[src/rtl/gdc_pkg.sv]
// Shared types for the garage door supervisor: state and direction encodings
// plus the helper that picks the travel direction after a stop.
package gdc_pkg;

    localparam int STATE_W = 3;

    typedef enum logic [STATE_W-1:0] {
        S_INIT    = 3'd0,
        S_CLOSED  = 3'd1,
        S_OPENING = 3'd2,
        S_OPEN    = 3'd3,
        S_CLOSING = 3'd4,
        S_STOPPED = 3'd5,
        S_DEAD    = 3'd6,
        S_FAULT   = 3'd7
    } state_t;

    typedef enum logic {
        DIR_UP   = 1'b0,
        DIR_DOWN = 1'b1
    } dir_t;

    // Resuming after a stop always travels opposite to the interrupted motion.
    function automatic state_t resume_target(dir_t last_dir);
        return (last_dir == DIR_UP) ? S_CLOSING : S_OPENING;
    endfunction

endpackage

[src/rtl/gdc_timer.sv]
// Clearable, saturating cycle counter; expired flags the last cycle of a
// window of `limit` cycles (a zero limit never expires).
module gdc_timer #(
    parameter int CNT_W = 16
) (
    input  logic             clk,
    input  logic             rst,
    input  logic             clr,
    input  logic [CNT_W-1:0] limit,
    output logic             expired
);

    logic [CNT_W-1:0] count_q;
    logic [CNT_W-1:0] count_d;

    always_comb begin
        count_d = count_q;
        if (clr) begin
            count_d = '0;
        end else if (count_q != '1) begin
            count_d = count_q + CNT_W'(1);
        end
    end

    always_ff @(posedge clk) begin
        if (rst) begin
            count_q <= '0;
        end else begin
            count_q <= count_d;
        end
    end

    assign expired = (limit != '0) && (count_q == (limit - CNT_W'(1)));

endmodule

[src/rtl/garage_door_supervisor.sv]
// Garage door sequencer: merges the two request buttons into a single press
// event and drives the motor enables as a Moore decode of the state register.
module garage_door_supervisor
    import gdc_pkg::*;
#(
    parameter int TRAVEL_TIMEOUT = 1000,
    parameter int AUTO_CLOSE     = 5000,
    parameter int DEAD_CYC       = 8,
    parameter int CNT_W          = 16
) (
    input  logic               clk,
    input  logic               rst,
    input  logic               req_remote,
    input  logic               req_wall,
    input  logic               up_max,
    input  logic               down_max,
    input  logic               obstacle,
    output logic               up_m,
    output logic               down_m,
    output logic               fault,
    output logic [STATE_W-1:0] state_o
);

    localparam logic [CNT_W-1:0] TRAVEL_LIM = CNT_W'(TRAVEL_TIMEOUT);
    localparam logic [CNT_W-1:0] CLOSE_LIM  = CNT_W'(AUTO_CLOSE);
    localparam logic [CNT_W-1:0] DEAD_LIM   = CNT_W'(DEAD_CYC);

    state_t     state_q, state_d;
    state_t     pending_q, pending_d;
    dir_t       last_dir_q, last_dir_d;
    logic       req_q, req_d;
    logic       req_any, press;
    logic       timer_clr, timer_expired;
    logic [CNT_W-1:0] timer_limit;
    state_t     target, dead_pending;

    gdc_timer #(.CNT_W(CNT_W)) u_timer (
        .clk     (clk),
        .rst     (rst),
        .clr     (timer_clr),
        .limit   (timer_limit),
        .expired (timer_expired)
    );

    always_comb begin
        timer_limit = '0;
        case (state_q)
            S_OPENING, S_CLOSING: timer_limit = TRAVEL_LIM;
            S_OPEN:               timer_limit = CLOSE_LIM;
            S_DEAD:               timer_limit = DEAD_LIM;
            default:              timer_limit = '0;
        endcase
    end

    always_comb begin
        req_any      = req_remote | req_wall;
        press        = req_any & ~req_q;
        req_d        = req_any;
        state_d      = state_q;
        pending_d    = pending_q;
        last_dir_d   = last_dir_q;
        target       = resume_target(last_dir_q);
        dead_pending = (obstacle && pending_q == S_CLOSING) ? S_OPENING : pending_q;

        case (state_q)
            S_INIT: begin
                if (up_max && down_max) state_d = S_FAULT;
                else if (down_max)      state_d = S_CLOSED;
                else if (up_max)        state_d = S_OPEN;
                else                    state_d = S_STOPPED;
            end
            S_CLOSED: begin
                if (press) state_d = S_OPENING;
            end
            S_OPENING: begin
                if (up_max) begin
                    state_d = S_OPEN;
                end else if (timer_expired) begin
                    state_d = S_FAULT;
                end else if (press) begin
                    state_d    = S_STOPPED;
                    last_dir_d = DIR_UP;
                end
            end
            S_OPEN: begin
                // A blocked beam suppresses both manual and automatic closing.
                if (!obstacle && (press || timer_expired)) state_d = S_CLOSING;
            end
            S_CLOSING: begin
                if (down_max) begin
                    state_d = S_CLOSED;
                end else if (obstacle) begin
                    state_d   = S_DEAD;
                    pending_d = S_OPENING;
                end else if (timer_expired) begin
                    state_d = S_FAULT;
                end else if (press) begin
                    state_d    = S_STOPPED;
                    last_dir_d = DIR_DOWN;
                end
            end
            S_STOPPED: begin
                if (press && !(target == S_CLOSING && obstacle)) begin
                    state_d   = S_DEAD;
                    pending_d = target;
                end
            end
            S_DEAD: begin
                pending_d = dead_pending;
                if (timer_expired) state_d = dead_pending;
            end
            default: state_d = S_FAULT;
        endcase

        // Both limit switches closed at once means a wiring or sensor fault.
        if (state_q != S_INIT && state_q != S_FAULT && up_max && down_max) begin
            state_d = S_FAULT;
        end

        timer_clr = (state_d != state_q) || (state_q == S_OPEN && obstacle);
    end

    always_ff @(posedge clk) begin
        if (rst) begin
            state_q    <= S_INIT;
            pending_q  <= S_OPENING;
            last_dir_q <= DIR_DOWN;
            req_q      <= 1'b1;
        end else begin
            state_q    <= state_d;
            pending_q  <= pending_d;
            last_dir_q <= last_dir_d;
            req_q      <= req_d;
        end
    end

    assign up_m    = (state_q == S_OPENING);
    assign down_m  = (state_q == S_CLOSING);
    assign fault   = (state_q == S_FAULT);
    assign state_o = state_q;

endmodule
[config.mk]
export PLATFORM = ihp-sg13g2
export DESIGN_NAME = garage_door_supervisor
export DESIGN_NICKNAME = d
export VERILOG_FILES = /design/src/rtl/gdc_pkg.sv /design/src/rtl/gdc_timer.sv /design/src/rtl/garage_door_supervisor.sv
export SDC_FILE = /design/constraint.sdc
export NUM_CORES = 1
export LEC_CHECK = 0
export ABC_AREA = 1
export BUFFER_PORTS_ARGS = -buffer_cell sg13g2_buf_2
export CORE_MARGIN = 20
export CORE_UTILIZATION = 46
export CTS_CLUSTER_SIZE = 7
export DETAILED_ROUTE_END_ITERATION = 8
export GPL_ROUTABILITY_DRIVEN = 0
export GPL_TIMING_DRIVEN = 0
export SYNTH_ARGS = -nofsm -noshare
export SYNTH_HDL_FRONTEND = slang
export SYNTH_SLANG_ARGS = --single-unit
[constraint.sdc]
create_clock -name clk -period 3.2 [get_ports clk]
set_input_delay 0.16 -clock clk [delete_from_list [all_inputs] [get_ports clk]]
set_output_delay 0.16 -clock clk [all_outputs]
set_load 0.1 [all_outputs]
Word-level counts from Yosys, hierarchy flattened
Index checks and enable logic that the tools add are counted.

storage, ports and cells
  input port bits = 7
  word-level logic and storage cells = 84
  output and inout bits = 6
  bits in registers = 24

operators by class
  muxes and demuxes = 29
  bitwise gates (word level) = 3
  $add $sub $neg = 2
  eq/ne operators = 22
  reduce and logical (&&, ||, !) cells = 23

operators with widths
  cell                     count
  $mux W3                  18
  $pmux W13 S3             1
  $pmux W3 S7              1
  $eq A3 B3 Y1 const B     6
  $add A16 B1 Y16 const B  1
  $eq A16 B16 Y1           1
  $ne A16 B16 Y1 const B   1
  $reduce_bool A16 Y1      1
  $ne A2 B2 Y1 const B     7
  $sub A13 B1 Y14 const B  1
  $logic_and A1 B1 Y1      10
  $pmux W3 S3              1
  $reduce_and A8 Y1        1
  $mux W1                  7
  $eq A3 B2 Y1 const B     2
  $reduce_bool A3 Y1       2
  $ne A2 B1 Y1 const B     2
  $reduce_and A4 Y1        1
  $reduce_or A2 Y1         2
  $eq A3 B1 Y1 const B     1
  $logic_not A3 Y1         1
  $ne A3 B3 Y1             1
  $ne A3 B3 Y1 const B     1
  $logic_not A1 Y1         2
  other kinds (6)          7

Longest topological paths before layout
Gate-level depths: netlist (run 1).

  depth after elaboration = 14
  gate-level depth with buffers = 18
  depth with buffers taken out = 16

Modules after synthesis
Synthesis (run 1) repeated with hierarchy kept, for this count alone.

second synthesis, totals
  cells, all modules = 300
  area total of the unflattened synthesis = 3710.4 um2

modules (own cells, without submodules)
  module                  times used  seq. area each (um2)  cells each  area an instance (um2)
  gdc_timer               1           783.8                 163         2206.3
  garage_door_supervisor  1           391.9                 137         1504.1

Worst setup path after synthesis (run 1)
No wires, ideal clock.

  kind = register to register
  from = register state_q[0], in the netlist state_o[0]
  to = register u_timer.count_q[13]
  setup time = 0.125 ns
  data arrival time = 1.917 ns
  setup slack = 1.157 ns
  buffers on the path = 2
  required time = 3.075 ns
  period minus slack after synthesis = 2.043 ns
  cell stages (with the launch flop) = 15
  cell sequence = dfrbpq_1 -> buf_8 -> nor2_1 -> nand2_1 -> inv_1 -> nand3_1 -> nand2_1 -> nor2_1 -> nor2b_1 -> nand2_1 -> nor2_2 -> xnor2_1 -> nand2_2 -> buf_8 -> nor3_2

between the ends
  word-level cells in the longest chain between the ends = 14
  elaborated cells on any way between the ends = 35
  classes of those cells = add/sub (1); eq/ne (9); mux (12); reduce/logical (13)

RTL lines
  item                                                   line                                                        source
  from (decl)                                            garage_door_supervisor.sv:28                                state_t state_q, state_d;
  from (signal assigned)                                 garage_door_supervisor.sv:130                               state_q <= state_d;
  $eq A3 B3 Y1 (*)                                       --
  via down_m                                             garage_door_supervisor.sv:19                                output logic down_m,
  $reduce_or A2 Y1                                       garage_door_supervisor.sv:47                                case (state_q)
  $pmux W13 S3                                           garage_door_supervisor.sv:47
  $sub A13 B1 Y14                                        gdc_timer.sv:33                                             assign expired = (limit != '0) && (count_q == (limit - CNT_W'(1)));
  $eq A16 B16 Y1                                         gdc_timer.sv:33
  $logic_and A1 B1 Y1                                    gdc_timer.sv:33
  $mux W3 / $logic_or A1 B1 Y1 (equally long branches)   garage_door_supervisor.sv:78, garage_door_supervisor.sv:87
  $mux W3 / $logic_and A1 B1 Y1 (equally long branches)  garage_door_supervisor.sv:92, garage_door_supervisor.sv:87
  $mux W3 (on tied branches)                             garage_door_supervisor.sv:90, garage_door_supervisor.sv:87
  $pmux W3 S7 (*)                                        garage_door_supervisor.sv:65                                case (state_q)
  $mux W3 (*)                                            garage_door_supervisor.sv:116                               if (state_q != S_INIT && state_q != S_FAULT && up_max && down_max) begin
  $ne A3 B3 Y1 (*)                                       garage_door_supervisor.sv:120                               timer_clr = (state_d != state_q) || (state_q == S_OPEN && obstacle);
  $logic_or A1 B1 Y1 (*)                                 garage_door_supervisor.sv:120
  $reduce_or A2 Y1 (no source line) (*)                  --
  to (signal assigned)                                   gdc_timer.sv:29                                             count_q <= count_d;
  to (decl)                                              gdc_timer.sv:13                                             logic [CNT_W-1:0] count_q;

Mark *: on every way through the listed nets, which the timed path passes. The rest lies on a longest branch.
A chain may end at the register's enable or synchronous reset.

Worst setup path after layout (run 1)
  from = register state_q[0], in the netlist state_o[0]
  to = register u_timer.count_q[9]

between the ends
  word-level cells in the longest chain between the ends = 14
  elaborated cells on any way between the ends = 35
  classes of those cells = add/sub (1); eq/ne (9); mux (12); reduce/logical (13)

RTL lines
  item                                                   line
  $eq A3 B2 Y1 / $eq A3 B3 Y1 (equally long branches)    garage_door_supervisor.sv:47, garage_door_supervisor.sv:65
  $reduce_or A2 Y1                                       garage_door_supervisor.sv:47
  $pmux W13 S3                                           garage_door_supervisor.sv:47
  $sub A13 B1 Y14                                        gdc_timer.sv:33
  $eq A16 B16 Y1                                         gdc_timer.sv:33
  $logic_and A1 B1 Y1                                    gdc_timer.sv:33
  $mux W3 / $logic_or A1 B1 Y1 (equally long branches)   garage_door_supervisor.sv:78, garage_door_supervisor.sv:87
  $mux W3 / $logic_and A1 B1 Y1 (equally long branches)  garage_door_supervisor.sv:92, garage_door_supervisor.sv:87
  $mux W3 (on tied branches)                             garage_door_supervisor.sv:90, garage_door_supervisor.sv:87
  $pmux W3 S7                                            garage_door_supervisor.sv:65
  $mux W3                                                garage_door_supervisor.sv:116
  $ne A3 B3 Y1                                           garage_door_supervisor.sv:120
  $logic_or A1 B1 Y1 (*)                                 garage_door_supervisor.sv:120
  $reduce_or A2 Y1 (no source line) (*)                  --

Every way passes the cells marked *; elsewhere a longest branch is shown, timed or not.

==> results of run 1 <==
[flip-flops by register name, summed over array words and instances (netlist names)]
signal / count
req_q: 1
u_timer.count_q: 16
pending_q: 3
last_dir_q: 1
state_o: 3
[worst max-delay path: stages (launching register included)]
cell	delay [ns]
dfrbpq_1	0.19
buf_8	0.08
buf_1	0.14
inv_1	0.10
nand3_1	0.20
nand2_1	0.10
nand2_1	0.06
nand2_1	0.05
nand2_1	0.06
nand2_1	0.06
nand2_2	0.10
nand3_1	0.08
nand3_1	0.10
nor2_1	0.09
nor2_1	0.06
nor2_2	0.15
buf_8	0.13
buf_1	0.23
nor3_2	0.09
[power by group]
group	total (W)	switching, W	internal (W)
clock	0.000125	0.0000675	0.0000578
sequential	0.000435	0.0000118	0.000424
combinational	0.000284	0.000196	0.0000874
[logic make-up after synthesis]
| kind of cell | count (synthesis) |
|---|---|
| flip-flops | 24 |
| buffers and inverters | 39 |
| other | 1 |
| AO/OA/AOI/OAI | 24 |
| XOR/XNOR | 8 |
| AND/OR/NAND/NOR | 145 |
[cells in the final DEF, fill, tap and decap left out]
master / count
inv_4: 1
nand2_2: 4
nor2b_2: 2
nand3_1: 18
nor3_1: 13
nor3_2: 10
buf_4: 5
nand2b_1: 3
nor2_2: 3
nand2_1: 40
buf_8: 3
tiehi: 24
a21oi_1: 13
nor4_1: 2
dfrbpq_1: 24
a21o_1: 1
and2_1: 1
buf_1: 4
buf_2: 12
nor2b_1: 3
xnor2_1: 8
nor2_1: 42
o21ai_1: 10
nand3b_1: 2
inv_1: 35
nand4_1: 2
[per-stage QoR]
step	util [%]	std cells	setup slack, ns	total power, W	cell area [sq um]
floorplan	-	264	1.157	0.0006606	3233
global placement	54.50	276	1.392	0.0007160	3342
detailed placement	54.97	280	1.049	0.0007234	3371
CTS	56.15	285	1.032	0.0008473	3444
global route	56.15	285	0.8064	0.0008874	3444
finish	56.15	285	1.010	0.0008446	3444
[final timing paths]
| path | slack (ns) | startpoint | depth (start not counted) | end |
|---|---|---|---|---|
| min | 0.15 | req_remote | 3 | req_q |
| max reg2reg | 1.01 | state_o[0] | 18 | u_timer.count_q[9] |
| max | 1.01 | state_o[0] | 18 | u_timer.count_q[9] |
| min reg2reg | 0.31 | pending_q[0] | 2 | pending_q[0] |
[layout make-up]
cell class	count	area (sq um)	share of cell area (%)
multi-input cells	177	1611	46.79
flip-flops and latches	24	1176	34.14
inverters	36	201.4	5.848
tie cells	24	174.2	5.058
repair buffers	16	137.9	4.004
clock buffers	5	72.58	2.107
plain buffers	3	70.76	2.055
[metal layers]
layer / up-vias / GRT usage (%) / part of all wire [%]
Metal3: 14 / 9.337 / 48
Metal2: 658 / 11.65 / 50
Metal1: 849 / - / -
Metal5: - / 0 / 0
Metal4: 0 / 0 / 2.0
==> results.cfg, run 1 <==
[synthesis]
ys_seq_area_share_pct = 38.34
syn_area_sq_um = 3066
synthSimpleGateAreaFrac_pct = 41.54
synth_compound_area_share_pct = 7.219
synth_top_cells_by_area = dfrbpq_1 (38%), nor2_1 (9.9%), nand2_1 (9.5%)
ys_types = 23
syn_inst = 241
ys_ff_latch = 24
synth_warnings = 1
synth_top_area_share_pct = 38.34
yosys.area_share.xor_xnor_pct = 3.787
synth_top_area_cell = dfrbpq_1
synth_ff_type = dfrbpq_1
synth_top_cells_by_count = nor2_1 (42), nand2_1 (40), inv_1 (35)
yosys.cell_count.top_type = nor2_1
avgSynthCellArea_sq_um = 12.72
synth_comb_area_leader = simple AND/OR/NAND/NOR gates
synth_mux_area_share_pct = 0

[place]
place_hpwl_um = 4094
io_buffers = 12

[global_routing]
grt_pass1_wl_um = 8452
track_usage_pct = 5.189
grt-ovfl-total = 0
grt_max_degree = 9
grt_pass1_vias = 1578
antenna_found_initial = 0

[cts]
cts_buffers = 5
cts_hold_buf = 0
cts_tree = done
clk_latency_ns = 0.19
postCtsSetupRepairBufs = 0
clk_pin_slew_ns = 0.05
cts_resized = 0
clock_sinks = 24
htreeDepth = 2
clock-root-buffer = buf_4
clockBufferDepth = 2

[timing]
finalClockSkew_ns = 0.005835
tightestPinTransition_ns = 0.2789
finalCritPeriodShare_pct = 68.45
drv_fanout = 0
relSlewSlack_pct = 88.88
finalSetupTns_ns = 0
setup_viol = 0
period_needed_ns = 2.190
fmax_mhz = 456.6
report.final.slew_viol_count = 0
hold_viol = 0
rsz0062_at_grt = false
hold_slack_ns = 0.1477

[setup_path]
critical_path_class = flop to flop
startpoint_type = flop
critPathMaxFanout = 8
crit_arrival_ns = 2.26
cp.required_ns = 3.27
end_kind = flop

[layout]
syn2layout_area_growth_pct = 12.31
fill_cells = 366
drive_above_1_share_pct = 14.04
nets = 294
diodes = 0

[routing]
first_iter_violations = 64
wl_per_cell_um = 17.90
vias = 1521
dr_wl_metal4_um = 102
wl_um = 5101
wl_metal2_um = 2534
antenna_left = 0
dr.pass1.iters = 4
viasPerCell = 5.337
drc = 0
route.metal3.wl_um = 2464

[run]
drv_cap = 0

[floorplan]
core_sq_um = 6133
ios = 13
taps = 0
die_height_um = 121.6
die_area_sq_um = 14800
initial_core_util_pct = 50.00
die_w_um = 121.6
rows = 20

[power]
ir_worst_vdd_uv = 1295
p_leak_nw = 176.9
p_per_area_nw_per_um2 = 245.3

[worst_hold_path]
hold_path.class = input port to flop

[outcome]
status = completed
Note: power is estimated with default switching activity, not from simulation.
==> run 2: changes to the inputs <==
--- a/config.mk
+++ b/config.mk
@@ -5,7 +5,7 @@
 export SDC_FILE = /design/constraint.sdc
 export NUM_CORES = 1
 export LEC_CHECK = 0
-export ABC_AREA = 1
+export ABC_AREA = 0
 export BUFFER_PORTS_ARGS = -buffer_cell sg13g2_buf_2
 export CORE_MARGIN = 20
 export CORE_UTILIZATION = 46
@@ -13,6 +13,7 @@
 export DETAILED_ROUTE_END_ITERATION = 8
 export GPL_ROUTABILITY_DRIVEN = 0
 export GPL_TIMING_DRIVEN = 0
+export PLACE_DENSITY = 0.67
 export SYNTH_ARGS = -nofsm -noshare
 export SYNTH_HDL_FRONTEND = slang
 export SYNTH_SLANG_ARGS = --single-unit
==> constraint.sdc (replaced) <==
create_clock -name clk -period 2 [get_ports clk]
set_input_delay 0.1 -clock clk [delete_from_list [all_inputs] [get_ports clk]]
set_output_delay 0.1 -clock clk [all_outputs]
set_load 0.1 [all_outputs]
==> results.cfg, run 2 <==
[timing]
tightestPinTransition_ns = 0.3085
report.final.slew_viol_count = 0
finalCritPeriodShare_pct = 95.13
finalClockSkew_ns = 0.01475
setup_viol = 0
drv_fanout = 0
hold_viol = 0
finalSetupTns_ns = 0
period_needed_ns = 1.903
relSlewSlack_pct = 87.70
fmax_mhz = 525.6

[synthesis]
syn_inst = 222
avgSynthCellArea_sq_um = 14.46
ys_types = 37
synth_top_area_cell = dfrbpq_1
synth_top_area_share_pct = 36.63
ys_seq_area_share_pct = 36.63
synth_warnings = 1
yosys.cell_count.top_type = dfrbpq_1
ys_ff_latch = 24
syn_area_sq_um = 3210
synth_top_cells_by_count = dfrbpq_1 (24), o21ai_1 (18), nor2_1 (16)
synth_top_cells_by_area = dfrbpq_1 (37%), nor3_2 (5.6%), o21ai_1 (5.1%)
synth_ff_type = dfrbpq_1

[layout]
seqCellArea_sq_um = 1181
top_register = u_timer.count_q
fill_cells = 386
drive_above_1_share_pct = 20.36
layout_common_cells = tiehi (24), buf_2 (23), dfrbpq_1 (21)
nets = 286
syn2layout_area_growth_pct = 16.79
final_common_cell = tiehi
final_cell_area_sq_um = 3749
multi_input_area_sq_um = 1898
diodes = 0
largest_reg_flops = 16

[cts]
htreeDepth = 2
cts_buffers = 5
clk_latency_ns = 0.21
clock-root-buffer = buf_4
clockBufferDepth = 2
cts_tree = done
clk_pin_slew_ns = 0.06
clock_sinks = 24

[routing]
wl_metal2_um = 2953
antenna_left = 0
viasPerCell = 5.879
dr.pass1.iters = 4
route.metal3.wl_um = 2799
wl_um = 5926
first_iter_violations = 69
vias = 1646
drc = 0
wl_per_cell_um = 21.16
dr_wl_metal4_um = 173

[global_routing]
grt_pass1_wl_um = 9676
grt_max_degree = 9
track_usage_pct = 5.457
grt_pass1_vias = 1696
grt-ovfl-total = 0
antenna_found_initial = 0

[worst_hold_path]
hold_path.class = input port to flop

[setup_path]
cp.required_ns = 2.08
end_kind = flop
crit_arrival_ns = 1.98
critPathMaxFanout = 8
critical_path_class = flop to flop
startpoint_type = flop

[place]
place_hpwl_um = 4556
place_area_sq_um = 3571
io_buffers = 12

[floorplan]
die_area_sq_um = 15260
initial_core_util_pct = 48.69
rows = 21
taps = 0
core_sq_um = 6592
die_w_um = 123.5
die_height_um = 123.5
ios = 13

[power]
ir_worst_vdd_uv = 2537
p_leak_nw = 189.0
p_per_area_nw_per_um2 = 318.4

[run]
drv_cap = 0

[outcome]
status = completed
## run 2: cell count changes after synthesis, moves of 6 or more
cell      change
o21ai_1       +8
xor2_1        +6
nor2_1       -26
nand2b_1      +8
nand2_1      -27
nand3_1       -6
inv_1        -24
nand4_1       +9
a221oi_1      +6
and2_1        +7
## run 2: logic make-up after synthesis
kind of cell,share of synthesized area [%]
AND/OR/NAND/NOR,39.18
XOR/XNOR,5.879
buffers and inverters,4.635
flip-flops,36.63
multiplexers,0.5653
AO/OA/AOI/OAI,12.89
other,0.2261
## run 2: timing repair
item	4_1_cts	5_1_grt
pin swaps	2	4
setup endpoints to repair	10	14
hold buffers	0	0
setup buffers	2	4
resized for setup	4	7
## run 2: power by group
group,internal [W],switching [W],total [W]
Combinational,0.000109,0.000193,0.000302
Clock,0.000109,0.000118,0.000228
Sequential,0.000655,0.00000854,0.000664
Total,0.000874,0.000320,0.00119
## run 2: area by class of cell
cell class	count	area share (%)
multi-input cells	178	50.63
repair buffers	27	6.680
flip-flops and latches	24	31.51
inverters	11	1.597
tie cells	24	4.647
clock buffers	8	2.517
plain buffers	8	2.420
## run 2: worst max-delay path, stage by stage (launching register included)
cell and delay (ns):
dfrbpq_2 0.19, buf_2 0.09, buf_2 0.14, nand2b_1 0.12, nor2_2 0.07, a221oi_1 0.15, buf_2 0.13, nand4_1 0.16
a221oi_1 0.16, or3_1 0.12, buf_2 0.11, buf_4 0.12, buf_2 0.16, nor3_2 0.06
## run 2: layer usage
metal	vias up	global-route usage [%]	share of wire, %
Metal1	906	-	-
Metal2	709	12.94	50
Metal3	31	9.287	47
Metal4	0	0	2.9
Metal5	-	0	0
## run 2: through the flow
step	total power, W	instances	hold WS (ns)	setup slack (ns)	util, %
2_1_floorplan	0.0008805	245	0.1527	0.06838	-
3_3_place_gp	0.0009404	257	0.2676	0.1259	53.18
3_5_place_dp	0.0009500	266	0.2670	-0.2792	54.17
4_1_cts	0.001183	276	0.04104	0.0003086	55.93
5_1_grt	0.001242	280	0.03649	-0.01213	56.87
6_report	0.001194	280	0.03927	0.09736	56.87
## run 2: path summary, 6_finish.rpt
check	start	to	slack (ns)	cells after the start
setup / recovery	state_o[0]	u_timer.count_q[6]	0.1	13
hold / removal	rst	state_o[2]	0.04	2
setup reg to reg	state_o[0]	u_timer.count_q[6]	0.1	13
hold reg to reg	pending_q[0]	pending_q[0]	0.30	1
==> run 3: changes to the inputs <==
--- a/config.mk
+++ b/config.mk
@@ -6,14 +6,14 @@
 export NUM_CORES = 1
 export LEC_CHECK = 0
 export ABC_AREA = 0
-export BUFFER_PORTS_ARGS = -buffer_cell sg13g2_buf_2
+export BUFFER_PORTS_ARGS = -buffer_cell sg13g2_buf_4
 export CORE_MARGIN = 20
-export CORE_UTILIZATION = 46
+export CORE_UTILIZATION = 55
 export CTS_CLUSTER_SIZE = 7
 export DETAILED_ROUTE_END_ITERATION = 8
 export GPL_ROUTABILITY_DRIVEN = 0
 export GPL_TIMING_DRIVEN = 0
-export PLACE_DENSITY = 0.67
+export PLACE_DENSITY = 0.78
 export SYNTH_ARGS = -nofsm -noshare
 export SYNTH_HDL_FRONTEND = slang
 export SYNTH_SLANG_ARGS = --single-unit
==> results.cfg, run 3 (synthesis results as in run 2) <==
[outcome]
status = completed

[cts]
clock_sinks = 24
htreeDepth = 2
cts_hold_buf = 0
clock-root-buffer = buf_4
clockBufferDepth = 2
clk_latency_ns = 0.19
cts_buffers = 5
cts_tree = done
clk_pin_slew_ns = 0.04

[timing]
layout_setup_ws_ns = 0.1190
finalSetupTns_ns = 0
report.final.slew_viol_count = 0
relSlewSlack_pct = 86.56
setup_viol = 0
hold_viol = 0
drv_fanout = 0
finalCritPeriodShare_pct = 94.05
period_needed_ns = 1.881
finalClockSkew_ns = 0.004335
tightestPinTransition_ns = 0.3370
fmax_mhz = 531.6

[layout]
diodes = 0
final_common_cell = tiehi
top_register = u_timer.count_q
fill_cells = 278
layout_common_cells = tiehi (24), dfrbpq_1 (21), buf_4 (20)
final_util_pct = 69.85
drive_above_1_share_pct = 19.64
nets = 286
largest_reg_flops = 16
syn2layout_area_growth_pct = 18.54

[setup_path]
critPathMaxFanout = 8
end_kind = flop
startpoint_type = flop
critical_path_class = flop to flop
cp.required_ns = 2.07
crit_arrival_ns = 1.95

[global_routing]
track_usage_pct = 6.309
grt_pass1_vias = 1748
metal3_usage_pct = 10.60
grt_max_degree = 9
grt_pass1_wl_um = 9957
antenna_found_initial = 0
grt-ovfl-total = 0
grt_use_metal2_pct = 15.16
busiest_layer = Metal2
metal4_usage_pct = 0

[floorplan]
die_height_um = 116.4
taps = 0
rows = 19
ios = 13
die_w_um = 116.4
initial_core_util_pct = 58.93
die_area_sq_um = 13550
core_sq_um = 5447

[routing]
drc = 0
dr.pass1.iters = 4
viasPerCell = 6.139
wl_um = 5988
antenna_left = 0
wl_per_cell_um = 21.39
vias = 1719
first_iter_violations = 88

[power]
clkPwrFrac_pct = 18.3
power.switching_w = 0.0003111
swShare_pct = 26.26
power_frac_comb_pct = 25.5
seqPwrFrac_pct = 56.2
ir_worst_vdd_uv = 2341
internal-power_w = 0.0008736
p_per_area_nw_per_um2 = 311.4
p_leak_nw = 119.1

[place]
dp_slack_ns = -0.2257
io_buffers = 12
place_hpwl_um = 4610

[worst_hold_path]
hold_path.class = input port to flop

[run]
drv_cap = 0
-- run 3: critical path, cell delays in order, from the launching register on --
cell      delay (ns)
dfrbpq_2        0.20
buf_2           0.09
buf_2           0.13
nand2b_1        0.13
nor2_2          0.07
a221oi_1        0.20
buf_1           0.14
a21o_2          0.13
nand4_1         0.15
xnor2_1         0.17
buf_8           0.11
buf_2           0.14
nor3_2          0.10
-- run 3: per-layer routing --
| metal | routed length (um) | share of wire (%) |
|---|---|---|
| Metal5 | 0 | 0 |
| Metal4 | 305 | 5.1 |
| Metal2 | 2869 | 48 |
| Metal3 | 2813 | 47 |
-- run 3: repair_timing --
action | CTS | global route
pin swaps | 2 | 7
endpoints found under the setup margin | 9 | 15
setup buffers | 2 | 4
gates resized for setup | 3 | 6
-- run 3: final timing paths --
| path | start | to | slack [ns] | depth (start not counted) |
|---|---|---|---|---|
| setup reg to reg | state_o[0] | u_timer.count_q[6] | 0.12 | 12 |
| hold reg to reg | pending_q[0] | pending_q[0] | 0.30 | 1 |
| hold / removal | rst | state_o[2] | 0.05 | 2 |
| setup / recovery | state_o[0] | u_timer.count_q[6] | 0.12 | 12 |
-- run 3: final cells by class --
cell class	instances	area (sq um)	area share, %
Timing Repair Buffer	27	306.6	8.059
Tie cell	24	174.2	4.578
Clock buffer	8	94.35	2.480
Buffer	8	90.72	2.384
Multi-Input combinational cell	178	1898	49.88
Sequential cell	24	1181	31.04
Inverter	11	59.88	1.574
-- run 3: power groups by stage --
stage	clock [W]	combinational [W]	sequential, W
floorplan	0	0.000182	0.000698
global placement	0	0.000273	0.000674
detailed placement	0	0.000286	0.000674
CTS	0.000224	0.000294	0.000665
global route	0.000241	0.000326	0.000666
finish	0.000217	0.000303	0.000665
-- run 3: metrics by stage --
step / cells / area [sq um] / hold WS, ns / total power [W]
4_1_cts: 276 / 3750 / 0.03820 / 0.001184
6_report: 280 / 3805 / 0.04796 / 0.001185
3_5_place_dp: 266 / 3636 / 0.2466 / 0.0009603
5_1_grt: 280 / 3805 / 0.02965 / 0.001234
3_3_place_gp: 257 / 3571 / 0.2453 / 0.0009468
2_1_floorplan: 245 / 3397 / 0.1527 / 0.0008805
